--- config.mk ---
export PLATFORM = asap7
export DESIGN_NAME = uart_echo_fifo
export DESIGN_NICKNAME = d
export VERILOG_FILES = /design/src/rtl/uart_echo_fifo.sv
export SDC_FILE = /design/constraint.sdc
export NUM_CORES = 1
export LEC_CHECK = 0
export ABC_AREA = 1
export BUFFER_PORTS_ARGS = -buffer_cell BUFx4_ASAP7_75t_R
export CAP_MARGIN = 20
export CORE_UTILIZATION = 57
export CORNER = BC
export CTS_CLUSTER_DIAMETER = 40
export DETAILED_ROUTE_END_ITERATION = 6
export GPL_TIMING_DRIVEN = 0
export PLACE_DENSITY_LB_ADDON = 0.25
export SLEW_MARGIN = 40
export SYNTH_ARGS = -nofsm -noshare
export SYNTH_HDL_FRONTEND = slang
export SYNTH_SLANG_ARGS = --single-unit
--- constraint.sdc ---
# times in ps, capacitances in fF
create_clock -name clk -period 245 [get_ports clk]
set_input_delay 24.5 -clock clk [delete_from_list [all_inputs] [get_ports clk]]
set_output_delay 24.5 -clock clk [all_outputs]
set_load 0.5 [all_outputs]
--- src/rtl/uart_echo_fifo.sv ---
// uart_echo_fifo: buffers uart_rx bytes in a circular FIFO (optional XOR mask at push) and replays them to uart_tx.
// Latency: rx_ready rise in cycle N -> tx_send/tx_data in cycle N+2 with an empty FIFO and idle transmitter.
// Backpressure: tx_busy stalls replay via send/busy handshake; pushes into a full FIFO are dropped and set sticky overflow.
// Optional build: define UART_ECHO_FIFO_STATS_EN to add 16-bit rx_count/tx_count outputs.
module uart_echo_fifo #(
    parameter int                DATA_W   = 8,
    parameter int                DEPTH    = 16,
    parameter logic [DATA_W-1:0] XOR_MASK = DATA_W'('h20),
    parameter int                CLKFREQ  = 12000000
) (
    input  logic                     clk,
    input  logic                     rst_n,
`ifdef UART_ECHO_FIFO_STATS_EN
    output logic [15:0]              rx_count,
    output logic [15:0]              tx_count,
`endif
    input  logic                     rx_ready,
    input  logic [DATA_W-1:0]        rx_data,
    input  logic                     xor_en,
    input  logic                     tx_busy,
    output logic                     tx_send,
    output logic [DATA_W-1:0]        tx_data,
    output logic [$clog2(DEPTH):0]   fifo_level,
    output logic                     overflow,
    input  logic                     ovf_clr,
    output logic                     heartbeat
);

    localparam int AW    = $clog2(DEPTH);
    localparam int LVL_W = AW + 1;
    localparam int HB_W  = (CLKFREQ > 1) ? $clog2(CLKFREQ) : 1;

    typedef enum logic [1:0] {
        S_IDLE = 2'd0,
        S_REQ  = 2'd1,
        S_WAIT = 2'd2
    } state_t;

    state_t            state;
    logic              rx_ready_q;
    logic              armed;
    logic              push_evt;
    logic              push_ok;
    logic              drop;
    logic              pop;
    logic              full;
    logic              empty;
    logic [AW-1:0]     wr_ptr;
    logic [AW-1:0]     rd_ptr;
    logic [DATA_W-1:0] mem [DEPTH];
    logic [HB_W-1:0]   hb_cnt;

    // armed stays low for the first cycle after reset so a level already high
    // at release is absorbed into rx_ready_q instead of being seen as an edge.
    assign push_evt = rx_ready & ~rx_ready_q & armed;
    assign full     = (fifo_level == LVL_W'(DEPTH));
    assign empty    = (fifo_level == '0);
    // Pop only on the IDLE->REQ transition; an empty FIFO never pops (no bypass).
    assign pop      = (state == S_IDLE) && !empty && !tx_busy;
    // A full FIFO still accepts a push when the head leaves in the same cycle.
    assign push_ok  = push_evt && (!full || pop);
    assign drop     = push_evt && full && !pop;

    // Edge-detect history and post-reset arming.
    always_ff @(posedge clk or negedge rst_n) begin
        if (!rst_n) begin
            rx_ready_q <= 1'b0;
            armed      <= 1'b0;
        end else begin
            rx_ready_q <= rx_ready;
            armed      <= 1'b1;
        end
    end

    // Storage array; contents need no reset because the pointers define validity.
    always_ff @(posedge clk) begin
        if (push_ok) begin
            mem[wr_ptr] <= rx_data ^ (xor_en ? XOR_MASK : '0);
        end
    end

    // Circular pointers (power-of-two depth wraps naturally) and occupancy.
    always_ff @(posedge clk or negedge rst_n) begin
        if (!rst_n) begin
            wr_ptr     <= '0;
            rd_ptr     <= '0;
            fifo_level <= '0;
        end else begin
            if (push_ok) begin
                wr_ptr <= wr_ptr + AW'(1);
            end
            if (pop) begin
                rd_ptr <= rd_ptr + AW'(1);
            end
            case ({push_ok, pop})
                2'b10:   fifo_level <= fifo_level + LVL_W'(1);
                2'b01:   fifo_level <= fifo_level - LVL_W'(1);
                default: fifo_level <= fifo_level;
            endcase
        end
    end

    // Sticky overflow; a drop in the same cycle as a clear keeps the flag set.
    always_ff @(posedge clk or negedge rst_n) begin
        if (!rst_n) begin
            overflow <= 1'b0;
        end else if (drop) begin
            overflow <= 1'b1;
        end else if (ovf_clr) begin
            overflow <= 1'b0;
        end
    end

    // Transmit handshake FSM with registered tx_send/tx_data.
    always_ff @(posedge clk or negedge rst_n) begin
        if (!rst_n) begin
            state   <= S_IDLE;
            tx_send <= 1'b0;
            tx_data <= '0;
        end else begin
            case (state)
                S_IDLE: begin
                    if (pop) begin
                        tx_data <= mem[rd_ptr];
                        tx_send <= 1'b1;
                        state   <= S_REQ;
                    end
                end
                S_REQ: begin
                    // No timeout: a transmitter that never goes busy holds us here.
                    if (tx_busy) begin
                        tx_send <= 1'b0;
                        state   <= S_WAIT;
                    end
                end
                S_WAIT: begin
                    if (!tx_busy) begin
                        state <= S_IDLE;
                    end
                end
                default: begin
                    tx_send <= 1'b0;
                    state   <= S_IDLE;
                end
            endcase
        end
    end

    // Free-running heartbeat divider; toggles the output on each wrap to zero.
    always_ff @(posedge clk or negedge rst_n) begin
        if (!rst_n) begin
            hb_cnt    <= '0;
            heartbeat <= 1'b0;
        end else if (hb_cnt == HB_W'(CLKFREQ - 1)) begin
            hb_cnt    <= '0;
            heartbeat <= ~heartbeat;
        end else begin
            hb_cnt <= hb_cnt + HB_W'(1);
        end
    end

`ifdef UART_ECHO_FIFO_STATS_EN
    // Traffic counters: every edge counts as received (dropped bytes included), every pop as sent.
    always_ff @(posedge clk or negedge rst_n) begin
        if (!rst_n) begin
            rx_count <= '0;
            tx_count <= '0;
        end else begin
            if (push_evt) begin
                rx_count <= rx_count + 16'd1;
            end
            if (pop) begin
                tx_count <= tx_count + 16'd1;
            end
        end
    end
`endif

endmodule

==> impl_metrics.csv, run 1 <==
group,metric,value,unit
drt,routedWlPerCell,2.11,microns
pwr,power_leakage,97.5,nW
pwr,p_clk_frac,0.168,
global_route,grt_pass1_wl,4590,microns
cells_and_area,drive_gt1_frac,0.236,
timing,rsz0062_at_grt,"yes",
floorplanning,io_pins,30,
timing,max-slew-margin-rel,0.697,
setup_path,worst-setup-path-type,"reg -> reg",
drt,drtIter0Drc,175,
floorplanning,die_h,18.2,microns
drt,drc,0,
cts,htreeDepth,4,
placed_design,gp_congestion,0.586,
cts,clockRootBuffer,"BUFx4",
setup_path,worst_setup_path_end_kind,"register",
cts,numCtsBuffers,17,
timing,hold_viol,0,
timing,period_share,0.987,
timing,slew_violations,0,
placed_design,numPortBuffers,22,
floorplanning,die-area,331,sq um
synth,synth_top_cell_area_share,0.250,
placed_design,place_inst,1304,
synth,ys_seq_area_frac,0.381,
cells_and_area,num-fill-cells,1315,
worst_hold_path,hold_path.class,"in -> reg",
cells_and_area,diodes,0,
drt,drt_first_pass_iters,7,
cts,clock_latency,66,ps
synth,netlist-cell-type-count,33,
floorplanning,rows,59,
floorplanning,fp.dieW,18.2,microns
setup_path,cp.arrival,290,ps
cts,clock_path_buffers,2,
cts,cts_tree,"done",
cts,clkTransAtPathRegs,15,ps
drt,wirelength,2930,microns
pwr,p_int,0.00356,W
timing,tightest_slew,97.0,ps
pwr,ir_drop,16600,uV
synth,syn_area_per_cell,0.135,sq um
placed_design,hpwl,2100,microns
synth,ys_warn_count,1,
timing,worst_clock_skew,5.55,ps
drt,num_vias,9860,
pwr,powerDensity,35900,mW/mm^2
synth,synth_top_cell_by_area,"DFFHQNx1",
timing,finalCriticalPeriod,242,ps
pwr,power,0.00603,W
setup_path,required,293,ps
global_route,grt_max_degree,53,
setup_path,startpoint_type,"register",
pwr,p_seq_frac,0.320,
cells_and_area,final_net_count,1270,
pwr,comb_power_share,0.512,
global_route,grt_overflow_total,0,
floorplanning,coreArea,257,sq um
synth,synth_cells,1112,
timing,setup_viol,0,
status,status,"finished, final reports clean",
synth,synth_area,150,sq um
floorplanning,start_util,0.582,
timing,max_clock_freq,4130,MHz
pwr,p_sw_frac,0.410,
synth,netlist_top_cells_area,"DFFHQNx1 (25%), DFFASRHQNx1 (13%), OAI21x1 (11%)",
cts,cts.sinks,180,
setup_path,rrSetupSlack,3,ps
run,drv_cap,0,
drt,ant_nets,0,
setup_path,path_max_fanout,3,
pwr,switching_power,0.00247,W
synth,ys_ff_latch,180,
cells_and_area,final_cells,1385,
drt,via_per_inst,7.12,
cells_and_area,synthToLayoutAreaGrowth,12.3,%
global_route,first_global_vias,8981,
global_route,grt_usage,0.111,
routing by layer:
layer	wire length, microns	share of wire	up-vias	track usage
M3	1480	0.51	526	0.227
M5	39	0.013	0	0.0198
M6	0	0	0	0
M7	0	0	-	0
M4	283	0.097	40	0.0195
M1	-	-	3830	-
M2	1120	0.38	5464	0.273
cell usage after synthesis:
master       number
AO21x1          135
AOI21x1          50
BUFx12f           7
XNOR2x2           3
OAI22x1           1
BUFx3            18
NOR3x1            3
INVx2             3
BUFx5             1
INVx3             4
FAx1              2
BUFx2            37
NAND3x1          73
OR2x2             1
NAND2x2          13
NOR2x2            6
NOR2x1           60
AND4x1            5
NOR3x2            2
BUFx6f           10
OAI21x1         144
XOR2x1            1
AO32x1            1
NAND2x1         128
AND3x1            4
OA21x2           42
TIEHIx1           1
OR3x1             1
DFFHQNx1        128
INVx1           131
XOR2x2           22
AND2x2           23
DFFASRHQNx1      52
stage by stage:
| step | setup TNS [ps] | area, sq um | setup WS (ps) | hold WS [ps] | util |
|---|---|---|---|---|---|
| final | 0 | 168 | 3.10 | 3.61 | 0.653 |
| after global routing | -13.9 | 168 | -9.34 | 1.25 | 0.653 |
| after CTS | -4.07 | 166 | -4.07 | 0.200 | 0.647 |
| after detailed placement | -82.7 | 158 | -40.9 | 32.0 | 0.613 |
| after global placement | -74.9 | 158 | -38.1 | 32.1 | 0.613 |
| after floorplan | -28.5 | 152 | -24.3 | 7.60 | - |
power groups by stage:
stage	combinational (W)	sequential (W)	clock (W)
after floorplan	0.00258	0.00195	0
after global placement	0.00296	0.00197	0
after detailed placement	0.00298	0.00197	0
after CTS	0.00304	0.00193	0.00102
after global routing	0.00322	0.00195	0.00105
final	0.00308	0.00193	0.00101
registers in the layout (all words and copies together), names as in the netlist, 2 cells and up:
signal,flops
fifo_level,5
mem,128
rd_ptr,4
wr_ptr,4
state,2
hb_cnt,24
tx_data,8
kinds of logic (layout without fill, tap and decap cells):
group,count (synthesis),count (layout),synth area share
flip-flops,180,180,0.381
buffers and inverters,211,314,0.0928
AND/OR/NAND/NOR,319,319,0.234
adder cells (fa/ha/maj),2,2,0.00273
AO/OA/AOI/OAI,373,373,0.261
XOR/XNOR,26,26,0.0280
other,1,53,0.000292
worst max-delay path, cell delays in order (launching register included):
cell and delay (ps):
DFFASRHQNx1 50, NAND2x2 11, NOR2x2 11, AOI21x1 11
NAND2x1 16, INVx2 9, FAx1 21, INVx1 17
FAx1 21, XNOR2x2 31, NOR2x1 9, NOR2x1 9
OAI22x1 10
timing repair:
item | CTS | global route
resized for setup | 0 | 3
pin swaps | 7 | 8
hold buffers | 26 | 4
endpoints found under the hold margin | 112 | 18
setup buffers | 9 | 9
setup endpoints to repair | 3 | 2
final cells by class:
type	instances	area, sq um	area share
plain buffers	72	7.54	0.0449
clock buffers	20	4.36	0.0260
clock inverters	12	1.78	0.0106
inverters	138	6.23	0.0371
multi-input cells	720	78.7	0.469
flip-flops and latches	180	57.0	0.340
well taps	118	3.44	0.0205
tie cells	53	2.32	0.0138
repair buffers	72	6.56	0.0391
placed cells by master (no fill, tap or decap), types with 2 or more instances in the layout:
master / Yosys / layout
BUFx10: 0 / 16
INVx2: 3 / 7
XNOR2x2: 3 / 3
XOR2x2: 22 / 22
NOR3x1: 3 / 3
NAND3x1: 73 / 73
DFFASRHQNx1: 52 / 52
NAND2x1: 128 / 128
BUFx12f: 7 / 8
INVx6: 0 / 2
FAx1: 2 / 2
INVx5: 0 / 2
OA21x2: 42 / 42
INVx1: 131 / 129
NOR3x2: 2 / 2
BUFx6f: 10 / 10
AND3x1: 4 / 4
BUFx24: 0 / 2
NOR2x2: 6 / 8
INVx3: 4 / 6
DFFHQNx1: 128 / 128
BUFx3: 18 / 35
NAND2x2: 13 / 13
AO21x1: 135 / 135
AND4x1: 5 / 5
AOI21x1: 50 / 50
BUFx4: 0 / 23
AND2x2: 23 / 23
TIEHIx1: 1 / 53
NOR2x1: 60 / 58
OAI21x1: 144 / 144
BUFx5: 1 / 2
BUFx2: 37 / 67
final timing paths:
check,start,endpoint,depth (start not counted)
hold reg to reg,hb_cnt[0]$_DFF_PN0_,hb_cnt[0]$_DFF_PN0_,0
min in group asynchronous,rst_n,hb_cnt[17]$_DFF_PN0_,4
hold / removal,tx_busy,state[1]$_DFFE_PN0P_,4
max in group asynchronous,rst_n,hb_cnt[6]$_DFF_PN0_,6
setup / recovery,fifo_level[2]$_DFFE_PN0P_,fifo_level[3]$_DFFE_PN0P_,12
setup reg to reg,fifo_level[2]$_DFFE_PN0P_,fifo_level[3]$_DFFE_PN0P_,12
No activity file was read; power rests on OpenSTA's default activity.
==> inputs of run 2 (changes only) <==
- MAX_ROUTING_LAYER: unset -> M5
==> impl_metrics.csv, run 2 (same netlist as run 1, synthesis figures left out) <==
group,metric,value,unit
status,status,"finished, final reports clean",
global_route,grt_usage,0.145,
cts,clock_latency,66,ps
cts,cts_tree,"done",
placed_design,hpwl,2100,microns
cells_and_area,drive_gt1_frac,0.237,
worst_hold_path,worstHoldPathCells,4,
floorplanning,die-area,331,sq um
drt,wl_m4,272,microns
cells_and_area,ff_latch_area,57.0,sq um
run,drv_cap,0,
worst_hold_path,hold_path.class,"in -> reg",
global_route,grt_overflow_total,0,
floorplanning,rows,59,
drt,ant_nets,0,
placed_design,gp_congestion,0.662,
cells_and_area,final_net_count,1271,
cts,cts.sinks,180,
global_route,grt_pass1_wl,4600,microns
cells_and_area,multi_input_area,78.7,sq um
cts,clkTransAtPathRegs,15,ps
timing,tightest_slew,99.1,ps
floorplanning,coreArea,257,sq um
setup_path,rrSetupSlack,3,ps
setup_path,required,293,ps
pwr,powerDensity,35900,mW/mm^2
cells_and_area,largest_reg_flops,128,
cts,clock_path_buffers,2,
setup_path,worstRegToRegCells,12,
cells_and_area,num-fill-cells,1314,
cells_and_area,final_cells,1386,
setup_path,path_max_fanout,3,
drt,routedWlPerCell,2.11,microns
cells_and_area,final_cell_mix,"OAI21x1 (144), AO21x1 (135), INVx1 (129)",
setup_path,startpoint_type,"register",
timing,period_share,0.986,
timing,tns,0,ps
worst_hold_path,min-delay-start,"tx_busy",
timing,max-slew-margin-rel,0.690,
timing,setup_viol,0,
timing,rsz0062_at_grt,"yes",
drt,via_per_inst,7.13,
cts,numCtsBuffers,17,
timing,slew_violations,0,
cts,htreeDepth,4,
global_route,first_global_vias,8960,
timing,max_clock_freq,4140,MHz
placed_design,place_inst,1304,
timing,hold_viol,0,
cts,clockRootBuffer,"BUFx4",
drt,highest_layer,"M5",
pwr,ir_drop,16600,uV
worst_hold_path,hold_end,"state[1]$_DFFE_PN0P_",
cells_and_area,synthToLayoutAreaGrowth,12.4,%
cells_and_area,reg_top3,"mem: 128 flops, hb_cnt: 24 flops, tx_data: 8 flops",
global_route,grt_max_degree,53,
drt,num_vias,9882,
drt,wirelength,2930,microns
floorplanning,fp.dieW,18.2,microns
placed_design,numPortBuffers,22,
cells_and_area,diodes,0,
setup_path,cp.arrival,290,ps
cells_and_area,mostFrequentLayoutCell,"OAI21x1",
drt,drtIter0Drc,189,
floorplanning,io_pins,30,
drt,drc,0,
timing,finalCriticalPeriod,242,ps
drt,wl_m3,1490,microns
drt,m2Wirelength,1130,microns
drt,drt_first_pass_iters,7,
timing,worst_clock_skew,5.53,ps
cells_and_area,regMostFlops,"mem",
setup_path,reg2reg_to,"fifo_level[3]$_DFFE_PN0P_",
floorplanning,start_util,0.582,
floorplanning,die_h,18.2,microns
pwr,power_leakage,97.7,nW
setup_path,worst-setup-path-type,"reg -> reg",
setup_path,r2r-start,"fifo_level[2]$_DFFE_PN0P_",
setup_path,worst_setup_path_end_kind,"register",
run 2: routing by layer:
metal  track usage  up-vias
M2           0.274     5508
M5          0.0188        0
M7               -        -
M3           0.227      497
M6               -        0
M4          0.0196       46
M1               -     3831
run 2: worst max path at each step:
stage | startpoint | end | slack (ps) | cells past startpoint
6_report | fifo_level[2]$_DFFE_PN0P_ | fifo_level[3]$_DFFE_PN0P_ | 3 | 12
3_5_place_dp | fifo_level[0]$_DFFE_PN0P_ | fifo_level[3]$_DFFE_PN0P_ | -41 | 12
3_3_place_gp | fifo_level[3]$_DFFE_PN0P_ | fifo_level[3]$_DFFE_PN0P_ | -38 | 13
4_1_cts | fifo_level[3]$_DFFE_PN0P_ | fifo_level[3]$_DFFE_PN0P_ | -4 | 13
2_1_floorplan | fifo_level[3]$_DFFE_PN0P_ | fifo_level[3]$_DFFE_PN0P_ | -24 | 13
5_1_grt | fifo_level[2]$_DFFE_PN0P_ | fifo_level[3]$_DFFE_PN0P_ | -9 | 12
run 2: final cells by class:
| type | instances | share of cell area |
|---|---|---|
| tie cells | 53 | 0.0138 |
| inverters | 138 | 0.0370 |
| repair buffers | 73 | 0.0400 |
| well taps | 118 | 0.0205 |
| clock buffers | 20 | 0.0259 |
| clock inverters | 12 | 0.0106 |
| multi-input cells | 720 | 0.468 |
| plain buffers | 72 | 0.0448 |
| flip-flops and latches | 180 | 0.339 |
run 2: stage by stage:
step | hold WS, ps | instance area [sq um] | setup slack (ps) | power, W | utilization
3_3_place_gp | 32.1 | 158 | -38.2 | 0.00492 | 0.613
2_1_floorplan | 7.60 | 152 | -24.3 | 0.00453 | -
4_1_cts | 0.148 | 166 | -4.16 | 0.00599 | 0.647
6_report | 3.20 | 168 | 3.39 | 0.00603 | 0.654
3_5_place_dp | 32.0 | 158 | -40.9 | 0.00495 | 0.613
5_1_grt | 1.22 | 168 | -9.34 | 0.00622 | 0.654
run 2: repair_timing:
action | in CTS | in global routing
gates resized for setup | 0 | 3
pin swaps | 7 | 8
setup buffers | 9 | 9
endpoints found under the setup margin | 3 | 2
hold buffers | 26 | 5
hold endpoints to repair | 112 | 12
run 2: power breakdown:
part           internal (W)  leakage (nW)  switching [W]
clock              0.000542          5.15       0.000471
combinational       0.00128          67.6        0.00181
sequential          0.00174          24.9       0.000193
run 2: critical path, cell delays in order, from the launching register on:
cell         delay (ps)
DFFASRHQNx1          50
NAND2x2              10
NOR2x2               11
AOI21x1              11
NAND2x1              16
INVx2                 9
FAx1                 21
INVx1                17
FAx1                 21
XNOR2x2              31
NOR2x1                9
NOR2x1                9
OAI22x1              10
